<file path="config.mk">
export PLATFORM = ihp-sg13g2
export DESIGN_NAME = layer2_aggregator
export DESIGN_NICKNAME = d
export VERILOG_FILES = /design/src/rtl/layer2_aggregator_pkg.sv /design/src/rtl/sat_accum16.sv /design/src/rtl/layer2_aggregator.sv
export SDC_FILE = /design/constraint.sdc
export NUM_CORES = 1
export LEC_CHECK = 0
export ABC_CLOCK_PERIOD_IN_PS = 3160
export CAP_MARGIN = 10
export CORE_ASPECT_RATIO = 0.8
export CORE_MARGIN = 20
export CORE_UTILIZATION = 40
export DETAILED_ROUTE_END_ITERATION = 8
export DONT_BUFFER_PORTS = 1
export PLACE_DENSITY = 0.64
export SYNTH_ARGS = -nofsm -noshare
export SYNTH_HDL_FRONTEND = slang
export SYNTH_SLANG_ARGS = --single-unit
</file>
<file path="constraint.sdc">
create_clock -name Clk -period 3.16 [get_ports Clk]
set_input_delay 0.632 -clock Clk [delete_from_list [all_inputs] [get_ports Clk]]
set_output_delay 0.632 -clock Clk [all_outputs]
set_load 0.01 [all_outputs]
</file>
<file path="src/rtl/layer2_aggregator_pkg.sv">
`default_nettype none
// ============================================================================
// Module  : layer2_aggregator_pkg
// Purpose : Shared constants, FSM state encoding and the saturating-add
//           helper used by the two-layer counter aggregator.
// Ports   : none (package)
// Rev     : 1.0  initial release
// ============================================================================
package layer2_aggregator_pkg;

  typedef enum logic [1:0] {
    ST_IDLE = 2'd0,
    ST_RUN  = 2'd1,
    ST_DONE = 2'd2
  } agg_state_e;

  localparam int AGG_DIVISOR = 3;   // layer-1 width in bits
  localparam int AGG_GROUP   = 8;   // layer-1 counters per layer-2 counter
  localparam int CNT_W       = 32;  // raw counter width
  localparam int L1_ADDR_W   = 10;
  localparam int L2_ADDR_W   = 7;
  localparam int SUM_W       = 16;

  // Unsigned add that pins at all-ones instead of wrapping.
  function automatic logic [SUM_W-1:0] sat_add16(input logic [SUM_W-1:0] a,
                                                  input logic [SUM_W-1:0] b);
    logic [SUM_W:0] s;
    s = {1'b0, a} + {1'b0, b};
    return s[SUM_W] ? {SUM_W{1'b1}} : s[SUM_W-1:0];
  endfunction

endpackage : layer2_aggregator_pkg
`default_nettype wire

</file>
<file path="src/rtl/sat_accum16.sv">
`default_nettype none
// ============================================================================
// Module  : sat_accum16
// Purpose : 16-bit saturating accumulator with synchronous clear and
//           add-enable. Clear has priority over add.
// Ports   : clk_i, rst_i (async, active-high), clr_i, add_en_i, add_i[15:0]
//           sum_o      - registered running sum
//           sum_next_o - sum_o + add_i (saturated), valid the same cycle
// Rev     : 1.0  initial release
// ============================================================================
module sat_accum16
  import layer2_aggregator_pkg::*;
(
  input  logic             clk_i,
  input  logic             rst_i,
  input  logic             clr_i,
  input  logic             add_en_i,
  input  logic [SUM_W-1:0] add_i,
  output logic [SUM_W-1:0] sum_o,
  output logic [SUM_W-1:0] sum_next_o
);

  logic [SUM_W-1:0] sum_q;
  logic [SUM_W-1:0] sum_d;

  assign sum_next_o = sat_add16(sum_q, add_i);
  assign sum_o      = sum_q;

  always_comb begin
    sum_d = sum_q;
    if (clr_i) begin
      sum_d = '0;
    end else if (add_en_i) begin
      sum_d = sum_next_o;
    end
  end

  always_ff @(posedge clk_i or posedge rst_i) begin
    if (rst_i) sum_q <= '0;
    else       sum_q <= sum_d;
  end

endmodule : sat_accum16
`default_nettype wire

</file>
<file path="src/rtl/layer2_aggregator.sv">
`default_nettype none
// ============================================================================
// Module  : layer2_aggregator
// Purpose : Splits each raw sketch counter into a DIVISOR-bit layer-1 value
//           plus overflow flag, and sums the high parts of every GROUP
//           consecutive counters into a saturating 16-bit layer-2 value.
//           Emits write strobes for external layer-1 / layer-2 RAMs.
// Ports   : Clk, Reset (async, active-high), Start (frame open pulse)
//           In_Valid/In_Counter/In_Ready - counter stream handshake
//           L1_Wren/L1_Addr/L1_Data/L1_Ind - layer-1 write port
//           L2_Wren/L2_Addr/L2_Data        - layer-2 write port
//           Done - one-cycle end-of-frame pulse
// Rev     : 1.0  initial release
// ============================================================================
module layer2_aggregator
  import layer2_aggregator_pkg::*;
#(
  parameter int NUM_COUNTER = 10,
  parameter int NUM_SLICE   = 3,
  parameter int DIVISOR     = AGG_DIVISOR,
  parameter int GROUP       = AGG_GROUP
) (
  input  logic                 Clk,
  input  logic                 Reset,
  input  logic                 Start,
  input  logic                 In_Valid,
  input  logic [CNT_W-1:0]     In_Counter,
  output logic                 In_Ready,
  output logic                 L1_Wren,
  output logic [L1_ADDR_W-1:0] L1_Addr,
  output logic [DIVISOR-1:0]   L1_Data,
  output logic                 L1_Ind,
  output logic                 L2_Wren,
  output logic [L2_ADDR_W-1:0] L2_Addr,
  output logic [SUM_W-1:0]     L2_Data,
  output logic                 Done
);

  localparam int TOTAL = NUM_COUNTER * NUM_SLICE;
  localparam int GCW   = (GROUP > 1) ? $clog2(GROUP) : 1;

  agg_state_e           state_q, state_d;
  logic [L1_ADDR_W-1:0] idx_q, idx_d;
  logic [GCW-1:0]       gcnt_q, gcnt_d;
  logic [L2_ADDR_W-1:0] gidx_q, gidx_d;

  logic                 l1_wren_q, l1_wren_d;
  logic [L1_ADDR_W-1:0] l1_addr_q, l1_addr_d;
  logic [DIVISOR-1:0]   l1_data_q, l1_data_d;
  logic                 l1_ind_q,  l1_ind_d;
  logic                 l2_wren_q, l2_wren_d;
  logic [L2_ADDR_W-1:0] l2_addr_q, l2_addr_d;
  logic [SUM_W-1:0]     l2_data_q, l2_data_d;

  logic                 acc_clr;
  logic                 accept;
  logic                 is_last;
  logic                 grp_close;
  logic [CNT_W-1:0]     hi_part;
  logic [SUM_W-1:0]     hi_clip;
  logic [SUM_W-1:0]     acc_sum;
  logic [SUM_W-1:0]     acc_sum_next;

  assign In_Ready  = (state_q == ST_RUN);
  assign accept    = In_Valid && In_Ready;
  assign hi_part   = In_Counter >> DIVISOR;
  // Anything at or above 2^16 in the high part contributes a full-scale add.
  assign hi_clip   = (|hi_part[CNT_W-1:SUM_W]) ? {SUM_W{1'b1}} : hi_part[SUM_W-1:0];
  assign is_last   = (idx_q == L1_ADDR_W'(TOTAL - 1));
  assign grp_close = (gcnt_q == GCW'(GROUP - 1)) || is_last;

  sat_accum16 u_acc (
    .clk_i      (Clk),
    .rst_i      (Reset),
    .clr_i      (acc_clr),
    .add_en_i   (accept),
    .add_i      (hi_clip),
    .sum_o      (acc_sum),
    .sum_next_o (acc_sum_next)
  );

  always_comb begin
    state_d   = state_q;
    idx_d     = idx_q;
    gcnt_d    = gcnt_q;
    gidx_d    = gidx_q;
    acc_clr   = 1'b0;
    l1_wren_d = 1'b0;
    l1_addr_d = '0;
    l1_data_d = '0;
    l1_ind_d  = 1'b0;
    l2_wren_d = 1'b0;
    l2_addr_d = '0;
    l2_data_d = '0;

    unique case (state_q)
      ST_IDLE: begin
        if (Start) begin
          state_d = ST_RUN;
          idx_d   = '0;
          gcnt_d  = '0;
          gidx_d  = '0;
          acc_clr = 1'b1;
        end
      end
      ST_RUN: begin
        if (accept) begin
          l1_wren_d = 1'b1;
          l1_addr_d = idx_q;
          l1_data_d = In_Counter[DIVISOR-1:0];
          l1_ind_d  = |hi_part;
          if (grp_close) begin
            // Sum includes this element; accumulator restarts for the next.
            l2_wren_d = 1'b1;
            l2_addr_d = gidx_q;
            l2_data_d = acc_sum_next;
            gcnt_d    = '0;
            gidx_d    = gidx_q + 1'b1;
            acc_clr   = 1'b1;
          end else begin
            gcnt_d    = gcnt_q + 1'b1;
          end
          if (is_last) state_d = ST_DONE;
          else         idx_d   = idx_q + 1'b1;
        end
      end
      ST_DONE: state_d = ST_IDLE;
      default: state_d = ST_IDLE;
    endcase
  end

  always_ff @(posedge Clk or posedge Reset) begin
    if (Reset) begin
      state_q   <= ST_IDLE;
      idx_q     <= '0;
      gcnt_q    <= '0;
      gidx_q    <= '0;
      l1_wren_q <= 1'b0;
      l1_addr_q <= '0;
      l1_data_q <= '0;
      l1_ind_q  <= 1'b0;
      l2_wren_q <= 1'b0;
      l2_addr_q <= '0;
      l2_data_q <= '0;
    end else begin
      state_q   <= state_d;
      idx_q     <= idx_d;
      gcnt_q    <= gcnt_d;
      gidx_q    <= gidx_d;
      l1_wren_q <= l1_wren_d;
      l1_addr_q <= l1_addr_d;
      l1_data_q <= l1_data_d;
      l1_ind_q  <= l1_ind_d;
      l2_wren_q <= l2_wren_d;
      l2_addr_q <= l2_addr_d;
      l2_data_q <= l2_data_d;
    end
  end

  assign L1_Wren = l1_wren_q;
  assign L1_Addr = l1_addr_q;
  assign L1_Data = l1_data_q;
  assign L1_Ind  = l1_ind_q;
  assign L2_Wren = l2_wren_q;
  assign L2_Addr = l2_addr_q;
  assign L2_Data = l2_data_q;
  // The final writes land the cycle after the last accept, which is DONE.
  assign Done    = (state_q == ST_DONE);

  // Registered running sum is kept for observability only.
  logic unused_ok;
  assign unused_ok = ^acc_sum;

endmodule : layer2_aggregator
`default_nettype wire
</file>
==> impl_results.md, run 1 <==
* Seq/Total Area, Yosys at 44.9%
* IO Pins at 77
* Vias in the first global route at 3949
* Final std cells w/o fill at 576
* Syn avg cell area at 15.1 µm²
* Sink Count at 77
* Clk_skew at 0.00705 ns
* Vias at 3893
* Die W at 202 µm
* Net Count, Synth at 594
* Worst-margin pin slew at 0.571 ns
* Final setup viols at 0
* Cell Area, Synth at 8410 µm²
* Slew Viols, Final at 0
* WS Path Type: primary input to register
* Hold Path Depth at 1
* CTS Buf Count at 17
* Worst hold endpoint: L2_Addr[6]
* PortBufs at 0
* Area growth syn-to-layout at 8.61%
* Detailed Route WL at 16600 µm
* Largest net degree at the start of global routing at 17
* Power Density at 366 nW/µm²
* Antenna violations before repair at 0
* Worst hold slack at 0.281 ns
* Global Route Usage Sum at 6.63%
* Worst Path Required at 3.32 ns
* Worst Setup Start Kind: primary input
* DP HPWL at 13000 µm
* Yosys cell types at 32
* CTS tree: done
* Setup TNS at 0 ns
* Crit share post-route at 82.8%
* Cell Count Post-Placement at 556
* Fin nets at 611
* Drt pass-1 iters at 4
* Clk slew on worst S/H paths at 0.03 ns
* Antenna viol nets, final at 0
* Max-fanout violation count at 1
* Post-route cell area at 9130 µm²
* Max Cap Viol at 0
* Std cell rows at 33
* Die Ht at 170 µm
* H-tree depth at 4
* First DRT Iteration DRCs at 213
* FF+latch count, synth at 77
* Root Buffer: buf_8
* Failing checks: fanout limit
* Synth Instances at 558
* Pleak at 743 nW
* Max rail drop VDD at 2.20 mV
* RePlAce Congestion at 0.501
* Critical path arrival at 2.77 ns
* Dpl ws at 0.277 ns
* Relative slew margins at 77.2%
* Reg-to-reg slack, setup at 0.81 ns
* Final Util at 45.3%
* Share of post-route cells with drive strength above 1 at 5.03%
* Reg2reg start: u_acc.sum_o[0]
* R2R depth at 13
* RSZ-0062 raised after global routing: false
* Routed length per instance at 28.9 µm
* Post-CTS resize count at 0
* Grt ovf at 0
* Initial core utilization at 41.7%
* Tap cells at 0
* Commonest non-fill, non-tap cell in the layout: dfrbpq_1
* Final total power at 3.34 mW
* Slack of the critical path at 0.544 ns
* Fin. Hold Viols at 0
* Area of the core at 20200 µm²
* Drt via density at 6.76
* Most frequent cells in the layout: 77 x dfrbpq_1, 51 x nor2_1, 46 x buf_1, 44 x a21oi_1, 42 x o21ai_1
* CTS Hold Bufs at 0
* First-pass GRT wire length at 26500 µm
* Crit path capture type: register
* # DRC at 0
* Clock latency on the worst-skew pair at 0.29 ns
* Post-synth top flop: dfrbpq_1
* CP max FO at 7
* Ys Warns at 1
* Post-CTS Setup Bufs at 0
* FILL cells at 1207
* Worst Hold Class: register to register
* Outcome: finished with violations
* Capturing point of the worst reg2reg path: u_acc.sum_o[0]
* Max Buffers Root-to-Sink at 2
* Final min period at 2.62 ns
* Die area at 34300 µm²
* Antenna Cells at 0
* Fmax at 0.382 GHz
* DP Area at 8370 µm²
* Hold_sp: gidx_q[6]
## state kept, by name (all words and copies together), names as in the netlist
signal	flops
idx_q	10
L1_Wren	1
L2_Data	16
L1_Addr	10
L2_Wren	1
gidx_q	7
L2_Addr	7
L1_Ind	1
L1_Data	3
u_acc.sum_o	16
gcnt_q	3
state_q	2
## cell families (layout without fill, tap and decap cells)
family | Yosys count | after routing | synth area share [%]
DFF | 77 | 77 | 44.9
and+or+nand+nor | 217 | 217 | 23.4
muxes | 6 | 6 | 1.29
buffers and inverters | 84 | 102 | 7.08
AOI/OAI and AO/OA | 138 | 138 | 17.1
xor gates and xnor gates | 36 | 36 | 6.22
## where the power goes
part | internal [mW] | switching (mW)
registers | 1.57 | 0.121
logic | 0.225 | 0.337
clock network | 0.759 | 0.323
## cell usage after synthesis (5+ instances only)
| cell type | count | area (µm²) |
|---|---|---|
| a21o_1 | 22 | 279 |
| a21oi_1 | 44 | 399 |
| a221oi_1 | 12 | 174 |
| a22oi_1 | 15 | 163 |
| and2_1 | 22 | 200 |
| buf_1 | 37 | 269 |
| buf_2 | 9 | 81.6 |
| dfrbpq_1 | 77 | 3770 |
| inv_1 | 33 | 180 |
| mux2_1 | 6 | 109 |
| nand2_1 | 41 | 298 |
| nand2b_1 | 8 | 72.6 |
| nand3_1 | 17 | 154 |
| nand3b_1 | 5 | 63.5 |
| nand4_1 | 8 | 87.1 |
| nor2_1 | 51 | 370 |
| nor3_1 | 18 | 163 |
| nor4_1 | 14 | 152 |
| nor4_2 | 5 | 109 |
| o21ai_1 | 42 | 381 |
| or2_1 | 14 | 127 |
| xnor2_1 | 26 | 377 |
| xor2_1 | 10 | 145 |
## layout make-up
type | count | area [µm²] | share of cell area, %
inverter | 34 | 187 | 2.05
sequential | 77 | 3770 | 41.3
clock buffer | 17 | 749 | 8.21
multi-input combinational | 397 | 4040 | 44.2
timing repair buffer | 48 | 367 | 4.01
clock inverter | 3 | 16.3 | 0.179
## routing by layer
layer	wire (µm)	share of wire, %	track usage [%]
Metal2	8620	52	16.8
Metal3	7560	45	10.4
Metal4	465	2.8	0.0921
Metal5	0	0	0
## worst max-delay path, cell delays in order
cell	delay [ns]
nor4_2	0.17
nand4_1	0.26
buf_1	0.19
nor3_1	0.19
nor4_2	0.12
a221oi_1	0.29
or4_1	0.18
nand2_1	0.08
a221oi_1	0.22
xnor2_1	0.20
nand3b_1	0.12
nand4_1	0.11
## worst max path at each step
stage                                 end  slack [ns]      startpoint  cells past startpoint
after global placement        L2_Data[13]        0.41  In_Counter[22]                     12
after floorplan            u_acc.sum_o[8]        0.68  In_Counter[22]                     12
after global routing          L2_Data[13]        0.38  In_Counter[22]                     12
final                     u_acc.sum_o[13]        0.54  In_Counter[22]                     12
after CTS                     L2_Data[13]        0.59  In_Counter[22]                     12
after detailed placement      L2_Data[13]        0.28  In_Counter[22]                     12
(Power assumes the default switching activity.)
==> inputs of run 2 (changes only) <==
--- a/config.mk
+++ b/config.mk
@@ -5,7 +5,7 @@
 export SDC_FILE = /design/constraint.sdc
 export NUM_CORES = 1
 export LEC_CHECK = 0
-export ABC_CLOCK_PERIOD_IN_PS = 3160
+export ABC_CLOCK_PERIOD_IN_PS = 2700
 export CAP_MARGIN = 10
 export CORE_ASPECT_RATIO = 0.8
 export CORE_MARGIN = 20
==> constraint.sdc (replaced) <==
create_clock -name Clk -period 2.7 [get_ports Clk]
set_input_delay 0.54 -clock Clk [delete_from_list [all_inputs] [get_ports Clk]]
set_output_delay 0.54 -clock Clk [all_outputs]
set_load 0.01 [all_outputs]
==> impl_results.md, run 2 (synthesis results as in run 1) <==
* Outcome: finished with violations
* Failing checks: fanout limit
* Multi-input gate area at 4040 µm²
* Antenna viol nets, final at 0
* # DRC at 0
* DP HPWL at 13000 µm
* Tap cells at 0
* RSZ-0062 raised after global routing: false
* Initial core utilization at 41.7%
* Routed length per instance at 28.5 µm
* Global Route Usage Sum at 6.73%
* Critical path arrival at 2.50 ns
* Worst Path Required at 2.86 ns
* First DRT Iteration DRCs at 166
* Slew Viols, Final at 0
* Reg2reg start: u_acc.sum_o[4]
* Share of post-route cells with drive strength above 1 at 5.64%
* Drt via density at 6.59
* R2R depth at 13
* Clk_skew at 0.0158 ns
* Fin nets at 620
* CP Capture Point: u_acc.sum_o[14]
* Worst-margin pin slew at 0.576 ns
* Max-fanout violation count at 1
* Area of the core at 20200 µm²
* CTS Buf Count at 17
* Std cell rows at 33
* Capturing point of the worst reg2reg path: u_acc.sum_o[14]
* CP startpoint: In_Counter[22]
* Fin. Hold Viols at 0
* Largest net degree at the start of global routing at 17
* Die Ht at 170 µm
* Max rail drop VDD at 5.81 mV
* Reg-to-reg slack, setup at 0.46 ns
* Setup TNS at 0 ns
* Fmax at 0.427 GHz
* CTS tree: done
* Pleak at 735 nW
* Detailed Route WL at 16700 µm
* FF/Latch Area at 3770 µm²
* Power Density at 426 nW/µm²
* CP max FO at 5
* CTS Hold Bufs at 0
* Crit share post-route at 86.7%
* IO Pins at 77
* Antenna violations before repair at 0
* Worst Setup Start Kind: primary input
* Sink Count at 77
* Hold_sp: gidx_q[6]
* Post-CTS Setup Bufs at 0
* FILL cells at 1203
* Clock latency on the worst-skew pair at 0.30 ns
* Most frequent cells in the layout: 77 x dfrbpq_1, 51 x nor2_1, 51 x buf_1, 44 x a21oi_1, 42 x o21ai_1
* Crit path capture type: register
* Post-CTS resize count at 0
* Clk slew on worst S/H paths at 0.03 ns
* Drt pass-1 iters at 4
* Final min period at 2.34 ns
* Antenna Cells at 0
* Grt ovf at 0
* Relative slew margins at 77.0%
* Root Buffer: buf_8
* Worst Hold Class: register to register
* WS Path Type: primary input to register
* Die W at 202 µm
* Vias in the first global route at 4000
* Vias at 3853
* Final Util at 45.6%
* Max Cap Viol at 0
* Commonest non-fill, non-tap cell in the layout: dfrbpq_1
* RePlAce Congestion at 0.502
* Final setup viols at 0
* Max Buffers Root-to-Sink at 2
* Area growth syn-to-layout at 9.47%
* H-tree depth at 4
* PortBufs at 0
* First-pass GRT wire length at 26800 µm
* Die area at 34300 µm²
==> run 2: changes by cell type in the layout (fill, tap and decap cells not counted), sizes merged <==
cell	before	now
buf	65	74
==> run 2: how the worst min path moves through the flow <==
stage,cells past startpoint,slack [ns],end
final,1,0.28,L2_Addr[6]
after global routing,1,0.28,L1_Data[1]
after CTS,1,0.28,L2_Addr[6]
after detailed placement,1,0.27,L2_Addr[6]
after global placement,1,0.27,L2_Addr[6]
after floorplan,1,0.27,L2_Addr[6]
==> run 2: cell type report <==
| type | instances | share of cell area, % |
|---|---|---|
| inverters | 34 | 2.03 |
| flip-flops and latches | 77 | 41.0 |
| clock buffers | 17 | 8.14 |
| repair buffers | 57 | 4.77 |
| clock inverters | 3 | 0.177 |
| multi-input cells | 397 | 43.9 |
==> run 2: report_power, final <==
group / total [mW] / internal (mW) / switching [mW]
registers: 2.00 / 1.84 / 0.157
clock network: 1.27 / 0.889 / 0.383
logic: 0.653 / 0.269 / 0.384
total: 3.93 / 3.00 / 0.924
==> run 2: worst max-delay path: stages <==
cell and delay [ns]:
nor4_2 0.17, and4_1 0.27, a21oi_2 0.11, nor4_1 0.27, a221oi_1 0.16, buf_1 0.12, nor4_1 0.22, nor2_1 0.10
a21o_1 0.13, a22oi_1 0.15, mux2_1 0.21, nand3_1 0.05
==> run 2: per-layer routing <==
metal	vias up	wire length (µm)	global-route usage, %
Metal5	-	21	0
Metal4	2	286	0
Metal3	69	7390	10.8
Metal2	1758	8970	16.9
Metal1	2024	-	-
==> run 2: metrics by stage <==
step | hold WS, ns | setup WS (ns) | std cells | total power [mW] | cell area [µm²]
after global routing | 0.279 | 0.195 | 585 | 4.11 | 9200
after floorplan | 0.265 | 0.311 | 558 | 2.51 | 8410
after CTS | 0.277 | 0.436 | 585 | 3.95 | 9200
final | 0.285 | 0.360 | 585 | 3.93 | 9200
after global placement | 0.271 | 0.160 | 565 | 2.64 | 8440
after detailed placement | 0.274 | 0.125 | 565 | 2.66 | 8440
==> inputs of run 3 (changes only) <==
--- a/config.mk
+++ b/config.mk
@@ -13,6 +13,7 @@
 export DETAILED_ROUTE_END_ITERATION = 8
 export DONT_BUFFER_PORTS = 1
 export PLACE_DENSITY = 0.64
+export RECOVER_POWER = 100
 export SYNTH_ARGS = -nofsm -noshare
 export SYNTH_HDL_FRONTEND = slang
 export SYNTH_SLANG_ARGS = --single-unit
==> impl_results.md, run 3 (synthesis results as in run 1) <==
* Largest net degree at the start of global routing at 17
* FILL cells at 1210
* Pleak at 735 nW
* Outcome: finished with violations
* DP Area at 8440 µm²
* Slew Viols, Final at 0
* Detailed Route WL at 16700 µm
* Std cell rows at 33
* Final setup viols at 0
* Capturing point of the worst reg2reg path: u_acc.sum_o[11]
* Sink Count at 77
* Drt pass-1 iters at 4
* CTS Hold Bufs at 0
* Reg-to-reg slack, setup at 0.42 ns
* Metal2 wire length at 8960 µm
* Post-route cell area at 9160 µm²
* CP Cell Sequence: nor4_2 -> and4_1 -> a21oi_2 -> nor4_1 -> a221oi_1 -> buf_1 -> nor4_1 -> mux2_1 -> nand3_1 -> o21ai_1 -> mux2_1 -> nand3_1
* Clk slew on worst S/H paths at 0.03 ns
* Vias at 3882
* Slack of the critical path at 0.321 ns
* Metal3 Wirelength at 7410 µm
* Vias in the first global route at 4000
* # DRC at 0
* Most frequent cells in the layout: 77 x dfrbpq_1, 55 x buf_1, 51 x nor2_1, 45 x a21oi_1, 42 x o21ai_1
* Dpl ws at 0.125 ns
* Fin nets at 620
* Final std cells w/o fill at 585
* Tap cells at 0
* Reg2reg start: u_acc.sum_o[4]
* CP peak stage delay at 0.28 ns
* Share of post-route cells with drive strength above 1 at 4.44%
* Post-CTS resize count at 0
* Max rail drop VDD at 5.67 mV
* PortBufs at 0
* Post-CTS Setup Bufs at 0
* Fmax at 0.420 GHz
* Worst Setup Start Kind: primary input
* H-tree depth at 4
* Initial core utilization at 41.7%
* Antenna Cells at 0
* Final Util at 45.4%
* Crit path capture type: register
* Die area at 34300 µm²
* Worst-margin pin slew at 0.583 ns
* Global Route Usage Sum at 6.73%
* Area of the core at 20200 µm²
* CTS tree: done
* Routed length per instance at 28.5 µm
* Final total power at 3.92 mW
* Die Ht at 170 µm
* WL Metal4 at 296 µm
* RSZ-0062 raised after global routing: false
* Cell Count Post-Placement at 565
* First-pass GRT wire length at 26800 µm
* WS Path Type: primary input to register
* First DRT Iteration DRCs at 189
* Relative slew margins at 76.7%
* Worst hold slack at 0.285 ns
* Final min period at 2.38 ns
* Failing checks: fanout limit
* CP max FO at 5
* Drt via density at 6.64
* Fin. Hold Viols at 0
* Root Buffer: buf_8
* Max-fanout violation count at 1
* CP startpoint: In_Counter[22]
* Setup TNS at 0 ns
* CTS Buf Count at 17
* Clk_skew at 0.0159 ns
* Crit share post-route at 88.1%
* Max Buffers Root-to-Sink at 2
* R2R depth at 13
* Clock latency on the worst-skew pair at 0.30 ns
* Antenna violations before repair at 0
* RePlAce Congestion at 0.502
* Die W at 202 µm
* Top Layer Used: Metal5
* Area growth syn-to-layout at 9.00%
* Hold Path Depth at 1
* Grt ovf at 0
* Power Density at 428 nW/µm²
* Worst hold endpoint: L2_Addr[6]
* DP HPWL at 13000 µm
* Worst Path Required at 2.86 ns
* Max Cap Viol at 0
* IO Pins at 77
* Antenna viol nets, final at 0
* Commonest non-fill, non-tap cell in the layout: dfrbpq_1
* Hold_sp: gidx_q[6]
* Slowest stage cell, crit path: and4_1
* Worst Hold Class: register to register
* Critical path arrival at 2.54 ns
run 3: how the worst max path moves through the flow:
stage,to,depth (start not counted)
2_1_floorplan,u_acc.sum_o[8],12
3_3_place_gp,L2_Data[8],12
3_5_place_dp,u_acc.sum_o[14],13
4_1_cts,u_acc.sum_o[14],13
5_1_grt,u_acc.sum_o[11],13
6_report,u_acc.sum_o[11],12
run 3: worst max-delay path: cells and delay by family:
kind	cells	cell delay (ns)
buffers and inverters	1	0.11
AO/OA/AOI/OAI	3	0.44
multiplexers	2	0.36
AND/OR/NAND/NOR	6	1.08
run 3: cell type report:
| type | count | area [µm²] | area share [%] |
|---|---|---|---|
| multi-input cells | 397 | 4020 | 43.9 |
| repair buffers | 57 | 417 | 4.55 |
| clock inverters | 3 | 16.3 | 0.178 |
| inverters | 34 | 185 | 2.02 |
| clock buffers | 17 | 749 | 8.18 |
| flip-flops and latches | 77 | 3770 | 41.2 |
run 3: power breakdown:
group / internal (mW) / switching, mW
registers: 1.84 / 0.156
clock network: 0.889 / 0.383
logic: 0.268 / 0.381
total: 3.00 / 0.920
run 3: layer usage:
layer   up-vias  track usage, %
Metal2     1779            16.9
Metal1     2023               -
Metal4        4               0
Metal5        -               0
Metal3       76            10.8
